File: src/rtl/irq_ctrl.sv
// -----------------------------------------------------------------------------
// irq_ctrl: interrupt and exception sequencer for the single-cycle MIPS CPU.
//
// Purpose
//   Latches peripheral interrupt requests on rising edges, masks them, and
//   picks the lowest-index eligible source. Optionally detects undefined
//   instructions. On the retiring instruction it raises `trap`. The CPU then
//   squashes the instruction's writes, stores `epc` in $26, and jumps to
//   `vector`. The block also tracks user/kernel mode and leaves kernel mode
//   when `jr $26` retires.
//
// Build option
//   IRQ_CTRL_ILLOP_EN : when defined, undefined opcode/funct encodings trap to
//                       ILLOP_ADDR. When undefined, no instruction is illegal
//                       and only interrupts can trap. The ports are the same
//                       in both builds.
//
// Ports
//   clk         in   single clock
//   reset       in   synchronous, active-low
//   step        in   an instruction retires this cycle
//   PC          in   address of the retiring instruction
//   OpCode      in   instruction [31:26]
//   Funct       in   instruction [5:0]
//   Rs          in   instruction [25:21]
//   irq_src     in   level interrupt requests from peripherals
//   mask_we     in   load the mask register with mask_wdata
//   mask_wdata  in   new mask (1 = source enabled)
//   trap        out  override control this cycle
//   vector      out  trap target (0 when no trap)
//   epc         out  return address to write into $26
//   irq_ack     out  one-hot acknowledge pulse to the serviced source
//   irq_id      out  index of the serviced source
//   kernel      out  CPU is in kernel mode (FSM state or kernel-space PC)
//   mask        out  current mask register
// -----------------------------------------------------------------------------
module irq_ctrl #(
    parameter int          NUM_SRC    = 4,
    parameter logic [31:0] ILLOP_ADDR = 32'h8000_0004,
    parameter logic [31:0] XADR_ADDR  = 32'h8000_0008
) (
    input  logic               clk,
    input  logic               reset,
    input  logic               step,
    input  logic [31:0]        PC,
    input  logic [5:0]         OpCode,
    input  logic [5:0]         Funct,
    input  logic [4:0]         Rs,
    input  logic [NUM_SRC-1:0] irq_src,
    input  logic               mask_we,
    input  logic [NUM_SRC-1:0] mask_wdata,
    output logic               trap,
    output logic [31:0]        vector,
    output logic [31:0]        epc,
    output logic [NUM_SRC-1:0] irq_ack,
    output logic [2:0]         irq_id,
    output logic               kernel,
    output logic [NUM_SRC-1:0] mask
);

    typedef enum logic {
        ST_USER   = 1'b0,
        ST_KERNEL = 1'b1
    } state_t;

    state_t             state_q, state_d;
    logic [NUM_SRC-1:0] pend_q, pend_d;
    logic [NUM_SRC-1:0] prev_q, prev_d;
    logic [NUM_SRC-1:0] mask_q, mask_d;

    logic               illop;
    logic [NUM_SRC-1:0] eligible;
    logic [NUM_SRC-1:0] win_onehot;
    logic [2:0]         win_idx;
    logic               win_found;
    logic               user_slot;
    logic               is_jr26;

    // ------------------------------------------------------------------
    // Instruction decode
    // ------------------------------------------------------------------
`ifdef IRQ_CTRL_ILLOP_EN
    always_comb begin
        illop = 1'b1;
        if (OpCode == 6'h00) begin
            case (Funct)
                6'h00, 6'h02, 6'h03, 6'h08, 6'h09,
                6'h20, 6'h21, 6'h22, 6'h23, 6'h24, 6'h25, 6'h26, 6'h27,
                6'h2A, 6'h2B: illop = 1'b0;
                default:      illop = 1'b1;
            endcase
        end else if ((OpCode <= 6'h0C) || (OpCode == 6'h0F) ||
                     (OpCode == 6'h23) || (OpCode == 6'h2B)) begin
            illop = 1'b0;
        end
    end
`else
    assign illop = 1'b0;
`endif

    assign is_jr26 = (OpCode == 6'h00) && (Funct == 6'h08) && (Rs == 5'd26);

    // ------------------------------------------------------------------
    // Arbitration: the lowest-index source of pend & mask wins.
    // The loop walks downward, so the last hit it keeps is the lowest index.
    // ------------------------------------------------------------------
    assign eligible  = pend_q & mask_q;
    assign win_found = |eligible;

    always_comb begin
        win_idx = 3'd0;
        for (int i = NUM_SRC - 1; i >= 0; i--) begin
            if (eligible[i]) begin
                win_idx = 3'(i);
            end
        end
    end

    generate
        for (genvar gi = 0; gi < NUM_SRC; gi++) begin : g_win
            assign win_onehot[gi] = eligible[gi] && (win_idx == 3'(gi));
        end
    endgenerate

    // A trap can only be taken on a retiring user-mode instruction at a
    // user address. Holding reset suppresses every trap, so reset never acks.
    assign user_slot = reset && step && (state_q == ST_USER) && !PC[31];

    // ------------------------------------------------------------------
    // FSM: state register / next-state logic / output logic
    // ------------------------------------------------------------------
    always_ff @(posedge clk) begin
        if (!reset) begin
            state_q <= ST_USER;
            pend_q  <= '0;
            prev_q  <= '0;
            mask_q  <= '0;
        end else begin
            state_q <= state_d;
            pend_q  <= pend_d;
            prev_q  <= prev_d;
            mask_q  <= mask_d;
        end
    end

    always_comb begin
        state_d = state_q;
        case (state_q)
            ST_USER:   if (trap)            state_d = ST_KERNEL;
            ST_KERNEL: if (step && is_jr26) state_d = ST_USER;
            default:                        state_d = ST_USER;
        endcase
    end

    always_comb begin
        trap    = 1'b0;
        vector  = 32'h0;
        epc     = 32'h0;
        irq_ack = '0;
        irq_id  = 3'd0;
        if (user_slot) begin
            if (illop) begin
                // The undefined instruction is skipped on return.
                trap   = 1'b1;
                vector = ILLOP_ADDR;
                epc    = PC + 32'd4;
            end else if (win_found) begin
                // The instruction is squashed and re-executed on return.
                trap    = 1'b1;
                vector  = XADR_ADDR;
                epc     = PC;
                irq_ack = win_onehot;
                irq_id  = win_idx;
            end
        end
    end

    assign kernel = (state_q == ST_KERNEL) || PC[31];
    assign mask   = mask_q;

    // ------------------------------------------------------------------
    // Pending, edge-sample and mask updates.
    // A new edge in the ack cycle overrides the clear, so it is not lost.
    // ------------------------------------------------------------------
    always_comb begin
        pend_d = (pend_q & ~irq_ack) | (irq_src & ~prev_q);
        prev_d = irq_src;
        mask_d = mask_we ? mask_wdata : mask_q;
    end

endmodule

File: config.mk
export PLATFORM = asap7
export DESIGN_NAME = irq_ctrl
export DESIGN_NICKNAME = d
export VERILOG_FILES = /design/src/rtl/irq_ctrl.sv
export SDC_FILE = /design/constraint.sdc
export NUM_CORES = 1
export LEC_CHECK = 0
export BUFFER_PORTS_ARGS = -buffer_cell BUFx4_ASAP7_75t_R
export CAP_MARGIN = 40
export CORE_ASPECT_RATIO = 0.5
export CORE_UTILIZATION = 40
export CORNER = TC
export DETAILED_ROUTE_END_ITERATION = 7
export GPL_ROUTABILITY_DRIVEN = 0
export PLACE_DENSITY = 0.95
export SYNTH_ARGS = -nofsm -noshare
export SYNTH_HDL_FRONTEND = slang
export SYNTH_SLANG_ARGS = --single-unit
File: constraint.sdc
# times in ps, capacitances in fF
create_clock -name clk -period 585 [get_ports clk]
set_input_delay 0 -clock clk [delete_from_list [all_inputs] [get_ports clk]]
set_output_delay 0 -clock clk [all_outputs]
set_load 5 [all_outputs]
==> impl_metrics.yaml, run 1 <==
place:
  dpl.hpwl_um: 419.3
  post-place-cells: 278
  place_ws_ps: 302.4
  placed_area_um2: 25.66
  io_buffer_count: 105
sta:
  finalCriticalPeriod_ps: 333.3
  period_share_pct: 56.97
  final.setup.worst_slack_ps: 251.7
  relSlewSlack_pct: 25.37
  worst_pin_slew_ps: 238.8
  tns_ps: 0
  final-hold-violation-count: 0
  rsz0062_at_grt: "false"
  drv_slew: 0
  fmax_mhz: 3000
  finClkSkew_ps: 2.550
  setup_viol: 0
setup_path:
  worstSetupEndpointType: "output port"
  r2r_slack_ps: 299
  reg2reg_to: "state_q$_SDFF_PN0_"
  r2r_cells: 4
  timing.rr.start: "mask[1]$_SDFFE_PN0P_"
  path_max_fanout: 37
  crit_type: "reg -> out"
  arrival_ps: 333
  worstPathRequired_ps: 585
  start_kind: "register"
grt:
  grt_overflow: 0
  grt_pass1_wl_um: 762
  grt_pass1_vias: 1779
  grt_util_all_layers_pct: 8.250
  grt_max_degree: 38
power:
  peakVddDrop_uv: 947.2
  power_leakage_uw: 0.02940
  power_density_mw_per_mm2: 3246
detailed_routing:
  drc: 0
  dr_total_vias: 1649
  first_pass_iters: 2
  wl_m2_um: 135
  final_antenna_net_count: 0
  wl_um: 486
  dr_wl_m3_um: 217
  first_iter_violations: 12
  wl_per_cell_um: 1.670
  wl_m4_um: 66
  via_per_inst: 5.667
clocking:
  cts_root_buffer: "BUFx2"
  cts_tree: "done"
  cts_resized: 0
  cts.clk_slew.worst_paths_ps: 23
  cts.htree.levels: 1
  cts_made_buffers: 3
  insertion_delay_ps: 41
  cts_hold_buf: 9
  clock_sinks: 13
  clock_path_buffers: 2
  post_cts.repair.setup_buffers: 0
logic_synthesis:
  synth.distinct_cells: 22
  syn_inst: 153
  yosysMostFrequentCell: "BUFx2"
  ys_top_cells_by_count: "BUFx2, AND3x2, INVx1"
  yosysTopAreaCell: "DFFHQNx1"
  synth_seq_area_share_pct: 23.57
  synth_top_area_share_pct: 23.57
  yosys-top-cells-area: "DFFHQNx1, AND3x2, BUFx2, AND2x2, INVx1"
  yosys_most_used_dff: "DFFHQNx1"
  synth-seq-cells: 13
  syn_avg_cell_area_um2: 0.1051
  synth_area_um2: 16.08
  async_flop_share_pct: 0
  ys_warn_count: 1
final_layout:
  fin_cells: 291
  fillCellCount: 187
  area_delta_synth_final_pct: 65.46
  finalInstanceArea_um2: 26.61
  seqCellArea_um2: 3.791
  n_antenna_cell: 0
  multi_input_area_um2: 8.034
  final_nets: 321
  drive_gt1_share_pct: 64.86
job:
  maxCapViolCount: 0
worst_hold_path:
  hp-class: "in -> reg"
  worstHoldEndpoint: "mask[3]$_SDFFE_PN0P_"
  holdPathStages: 2
  min_from: "mask_we"
floorplanning:
  initial_core_util_pct: 41.78
  die_w_um: 10.97
  core_region_area_um2: 38.49
  rows: 16
  die_area_um2: 71.11
  die_y_um: 6.484
  ios: 138
outcome:
  outcome: "finished clean"
[layout by cell type (no fill, tap or decap), types with 3 or more instances in the layout]
cell	synthesis	layout
INVx1	18	18
NAND2x1	8	8
AND3x1	5	5
DFFHQNx1	13	13
OR2x2	3	3
OA211x2	6	6
AND3x2	28	28
BUFx2	39	13
BUFx4	0	105
AND2x2	9	9
AO32x1	4	4
TIELOx1	1	32
OR4x1	4	4
[report_power, final]
group          switching (uW)  leakage, uW  internal (uW)
Sequential               2.15      0.00296           28.9
Clock                    8.03     0.000273           6.93
Combinational            21.6       0.0262           18.8
Total                    31.8       0.0294           54.6
[stage by stage]
stage / power (uW) / hold WS, ps / utilization [%]
2_1_floorplan: 60.76 / 6.046 / -
3_3_place_gp: 70.60 / 31.52 / 66.67
3_5_place_dp: 71.15 / 31.85 / 66.67
4_1_cts: 86.34 / 2.761 / 69.13
5_1_grt: 88.82 / 2.046 / 69.13
6_report: 86.38 / 2.994 / 69.13
[registers in the layout, indices dropped and copies added, names as in the netlist]
signal   cells
prev_q       4
mask         4
pend_q       4
state_q      1
[cell families after synthesis]
logic type | synth area share [%]
other | 0.2720
AND/OR/NAND/NOR | 39.80
buffers and inverters | 26.20
flip-flops | 23.57
AO/OA/AOI/OAI | 10.15
[how the worst max path moves through the flow]
stage | end | slack (ps) | start
floorplan | vector[31] | 366 | mask[1]$_SDFFE_PN0P_
global placement | state_q$_SDFF_PN0_ | 307 | mask[1]$_SDFFE_PN0P_
detailed placement | state_q$_SDFF_PN0_ | 302 | mask[1]$_SDFFE_PN0P_
CTS | epc[9] | 256 | state_q$_SDFF_PN0_
global route | irq_id[0] | 244 | state_q$_SDFF_PN0_
finish | epc[16] | 252 | state_q$_SDFF_PN0_
[cell type report]
cell class / instances / area share [%]
sequential: 13 / 14.25
multi-input combinational: 78 / 30.19
timing repair buffer: 114 / 42.74
clock buffer: 4 / 1.096
inverter: 18 / 2.959
tie: 32 / 5.260
tap: 32 / 3.507
[metal layers]
layer	up-vias	GRT usage [%]	share of wire (%)
M5	0	6.304	14
M7	-	0	0
M1	652	-	-
M4	92	4.243	14
M3	160	17.11	45
M6	0	0	0
M2	745	13.18	28
[critical path, stage by stage, from the launching register on]
cell	delay, ps
DFFHQNx1	68
AND3x1	128
AND3x2	57
BUFx4	31
(Power assumes the default switching activity.)
==> inputs of run 2 (changes only) <==
--- a/config.mk
+++ b/config.mk
@@ -8,11 +8,11 @@
 export BUFFER_PORTS_ARGS = -buffer_cell BUFx4_ASAP7_75t_R
 export CAP_MARGIN = 40
 export CORE_ASPECT_RATIO = 0.5
-export CORE_UTILIZATION = 40
+export CORE_UTILIZATION = 33
 export CORNER = TC
 export DETAILED_ROUTE_END_ITERATION = 7
 export GPL_ROUTABILITY_DRIVEN = 0
-export PLACE_DENSITY = 0.95
+export PLACE_DENSITY = 0.89
 export SYNTH_ARGS = -nofsm -noshare
 export SYNTH_HDL_FRONTEND = slang
 export SYNTH_SLANG_ARGS = --single-unit
==> constraint.sdc (replaced) <==
# times in ps, capacitances in fF
create_clock -name clk -period 285 [get_ports clk]
set_input_delay 0 -clock clk [delete_from_list [all_inputs] [get_ports clk]]
set_output_delay 0 -clock clk [all_outputs]
set_load 5 [all_outputs]
==> impl_metrics.yaml, run 2 (same netlist as run 1, synthesis figures left out) <==
grt:
  grt_pass1_wl_um: 750
  grt_overflow: 0
  grt_max_degree: 34
  grt_pass1_vias: 1799
  grt_util_all_layers_pct: 7.132
clocking:
  cts.htree.levels: 1
  clock_path_buffers: 2
  cts_made_buffers: 3
  cts_root_buffer: "BUFx2"
  cts_tree: "done"
  post_cts.repair.setup_buffers: 0
  clock_sinks: 13
  cts.clk_slew.worst_paths_ps: 23
  insertion_delay_ps: 41
floorplanning:
  die_area_um2: 82.34
  die_w_um: 11.87
  rows: 17
  ios: 138
  die_y_um: 6.936
  core_region_area_um2: 45.11
  initial_core_util_pct: 35.65
detailed_routing:
  wl_um: 492
  dr_total_vias: 1633
  dr_wl_m3_um: 233
  drc: 0
  wl_m4_um: 71
  first_iter_violations: 22
  wl_m2_um: 115
  top_layer: "M5"
  first_pass_iters: 3
  final_antenna_net_count: 0
  via_per_inst: 5.517
  wl_per_cell_um: 1.662
sta:
  period_share_pct: 93.74
  tns_ps: 0
  worst_pin_slew_ps: 59.35
  rsz0062_at_grt: "false"
  finClkSkew_ps: 2.746
  setup_viol: 0
  drv_slew: 0
  relSlewSlack_pct: 81.45
  fmax_mhz: 3743
  final-hold-violation-count: 0
  finalCriticalPeriod_ps: 267.1
setup_path:
  path_max_fanout: 33
  worstSetupEndpointType: "output port"
  worstPathRequired_ps: 285
  arrival_ps: 267
  crit_type: "reg -> out"
  start_kind: "register"
final_layout:
  layout_commonest_cell: "BUFx4"
  most-common-layout-cells: "BUFx4, TIELOx1, AND3x2"
  drive_gt1_share_pct: 65.27
  fin_util_pct: 59.76
  fin_cells: 296
  final_nets: 324
  area_delta_synth_final_pct: 67.63
  n_antenna_cell: 0
  finalInstanceArea_um2: 26.96
power:
  power_leakage_uw: 0.02990
  peakVddDrop_uv: 2352
  power_density_mw_per_mm2: 6650
worst_hold_path:
  hp-class: "in -> reg"
job:
  maxCapViolCount: 0
place:
  io_buffer_count: 105
  placed_area_um2: 25.98
  post-place-cells: 283
  dpl.hpwl_um: 437.1
outcome:
  outcome: "finished clean"
## run 2: timing repair
item                       CTS  global route
hold endpoints to repair     5             0
hold buffers                 9             0
gates resized for setup      0             2
setup endpoints to repair    0             3
## run 2: power breakdown
| part | leakage [uW] | internal (uW) | switching [uW] |
|---|---|---|---|
| clock | 0.000273 | 14.2 | 16.9 |
| sequential | 0.00296 | 59.3 | 4.24 |
| combinational | 0.0267 | 39.9 | 44.7 |
## run 2: path summary, 6_finish.rpt
kind / start / to / slack, ps / depth (start not counted)
worst max-delay path: pend_q[1]$_SDFF_PN0_ / vector[3] / 18 / 5
worst min-delay path: mask_we / mask[2]$_SDFFE_PN0P_ / 2 / 2
worst max register to register: pend_q[1]$_SDFF_PN0_ / state_q$_SDFF_PN0_ / 60 / 5
worst min register to register: prev_q[1]$_SDFF_PN0_ / pend_q[1]$_SDFF_PN0_ / 54 / 1
## run 2: cell type report
class	count	area [um^2]
Multi-Input combinational cell	78	8.034
Tie cell	32	1.400
Tap cell	34	0.9914
Inverter	18	0.7873
Fill cell	234	18.15
Timing Repair Buffer	117	11.66
Sequential cell	13	3.791
Clock buffer	4	0.2916
## run 2: critical path, cell delays in order, from the launching register on
cell	delay, ps
DFFHQNx1	63
NOR2x1	23
OR3x1	35
BUFx4f	37
AND2x2	33
BUFx4	32
## run 2: through the flow
stage	hold WS, ps	setup slack [ps]	power (uW)
2_1_floorplan	6.046	65.73	124.7
3_3_place_gp	31.19	60.95	146.2
3_5_place_dp	31.29	55.28	147.5
4_1_cts	2.110	11.89	178.9
5_1_grt	0.1667	6.446	185.3
6_report	2.179	17.85	179.3
## run 2: per-layer routing
layer	vias up	global-route usage, %
M1	658	-
M2	726	9.969
M3	159	14.62
M4	90	4.348
M5	0	6.450
M6	0	0
M7	-	0
==> inputs of run 3 (changes only) <==
--- a/config.mk
+++ b/config.mk
@@ -7,7 +7,6 @@
 export LEC_CHECK = 0
 export BUFFER_PORTS_ARGS = -buffer_cell BUFx4_ASAP7_75t_R
 export CAP_MARGIN = 40
-export CORE_ASPECT_RATIO = 0.5
 export CORE_UTILIZATION = 33
 export CORNER = TC
 export DETAILED_ROUTE_END_ITERATION = 7
==> impl_metrics.yaml, run 3 (same netlist as run 1, synthesis figures left out) <==
grt:
  grt_max_degree: 34
  m4_usage_pct: 3.882
  grt_util_all_layers_pct: 6.372
  grtUsagem3_pct: 10.53
  grt_pass1_vias: 1609
  gr-usage-m2_pct: 12.66
  grt_overflow: 0
  grt_pass1_wl_um: 664
  grt.busiest_layer: "M2"
sta:
  setup_viol: 0
  finClkSkew_ps: 2.338
  tns_ps: 0
  finalCriticalPeriod_ps: 273.6
  rsz0062_at_grt: "false"
  fmax_mhz: 3655
  drv_slew: 0
  final-hold-violation-count: 0
  worst_pin_slew_ps: 77.24
  period_share_pct: 96.00
  relSlewSlack_pct: 75.86
final_layout:
  drive_gt1_share_pct: 65.27
  most-common-layout-cells: "BUFx4, TIELOx1, AND3x2"
  final_nets: 324
  multi_input_area_um2: 8.034
  layout_commonest_cell: "BUFx4"
  fillCellCount: 269
  area_delta_synth_final_pct: 70.35
  fin_util_pct: 58.72
  seqCellArea_um2: 3.791
  n_antenna_cell: 0
  finalInstanceArea_um2: 27.40
power:
  power_density_mw_per_mm2: 6480
  power_uw: 177.5
  power_leakage_uw: 0.02986
  peakVddDrop_uv: 1492
place:
  io_buffer_count: 105
  placed_area_um2: 26.45
  dpl.hpwl_um: 406.3
clocking:
  cts_hold_buf: 9
  cts.htree.levels: 1
  insertion_delay_ps: 40
  post_cts.repair.setup_buffers: 0
  cts_root_buffer: "BUFx2"
  clock_sinks: 13
  cts_resized: 0
  clock_path_buffers: 2
  cts.clk_slew.worst_paths_ps: 22
  cts_tree: "done"
  cts_made_buffers: 3
floorplanning:
  die_area_um2: 80.64
  rows: 25
  core_region_area_um2: 46.66
  die_y_um: 8.980
  initial_core_util_pct: 34.47
  ios: 138
  die_w_um: 8.980
setup_path:
  worstSetupEndpointType: "output port"
  path_max_fanout: 33
  start_kind: "register"
  crit_type: "reg -> out"
  worstPathRequired_ps: 285
  arrival_ps: 274
detailed_routing:
  first_iter_violations: 42
  drc: 0
  final_antenna_net_count: 0
  wl_per_cell_um: 1.446
  via_per_inst: 5.128
  first_pass_iters: 4
  wl_um: 451
  dr_total_vias: 1600
outcome:
  outcome: "finished clean"
job:
  maxCapViolCount: 0
worst_hold_path:
  hp-class: "in -> reg"
==> run 3: cell count changes in the layout (fill, tap and decap cells not counted) <==
cell / delta
BUFx4f: -1
BUFx3: +1
==> run 3: layout make-up <==
class | instances | area share, %
clock buffer | 4 | 1.064
inverter | 18 | 2.874
multi-input combinational | 78 | 29.32
sequential | 13 | 13.84
tap | 50 | 5.322
tie | 32 | 5.109
timing repair buffer | 117 | 42.47
==> run 3: metrics by stage <==
step	setup slack, ps	hold slack (ps)	std cells
2_1_floorplan	65.73	6.046	184
3_3_place_gp	60.00	31.30	299
3_5_place_dp	53.51	31.53	299
4_1_cts	12.64	3.436	312
5_1_grt	4.595	2.305	312
6_report	11.41	3.873	312
==> run 3: critical path, stage by stage (launching register included) <==
cell	delay (ps)
DFFHQNx1	63
NOR2x1	24
OR3x1	32
BUFx3	41
AND2x2	36
BUFx4	32
==> run 3: final timing paths <==
check,startpoint,to,slack (ps),cells past startpoint
min,mask_we,mask[2]$_SDFFE_PN0P_,4,2
min reg2reg,prev_q[1]$_SDFF_PN0_,pend_q[1]$_SDFF_PN0_,54,1
max,mask[1]$_SDFFE_PN0P_,vector[3],11,5
max reg2reg,mask[1]$_SDFFE_PN0P_,state_q$_SDFF_PN0_,50,5
==> run 3: layer usage <==
metal  vias to the layer above  routed length (um)
M7                           -                   0
M6                           0                   0
M5                           2                  58
M4                          63                  81
M3                         159                 162
M2                         718                 149
M1                         658                   -
==> run 3: report_power, final <==
part / internal [uW] / switching [uW]
registers: 59.3 / 4.26
clock network: 14.2 / 16.1
logic: 39.7 / 43.9
total: 113 / 64.3
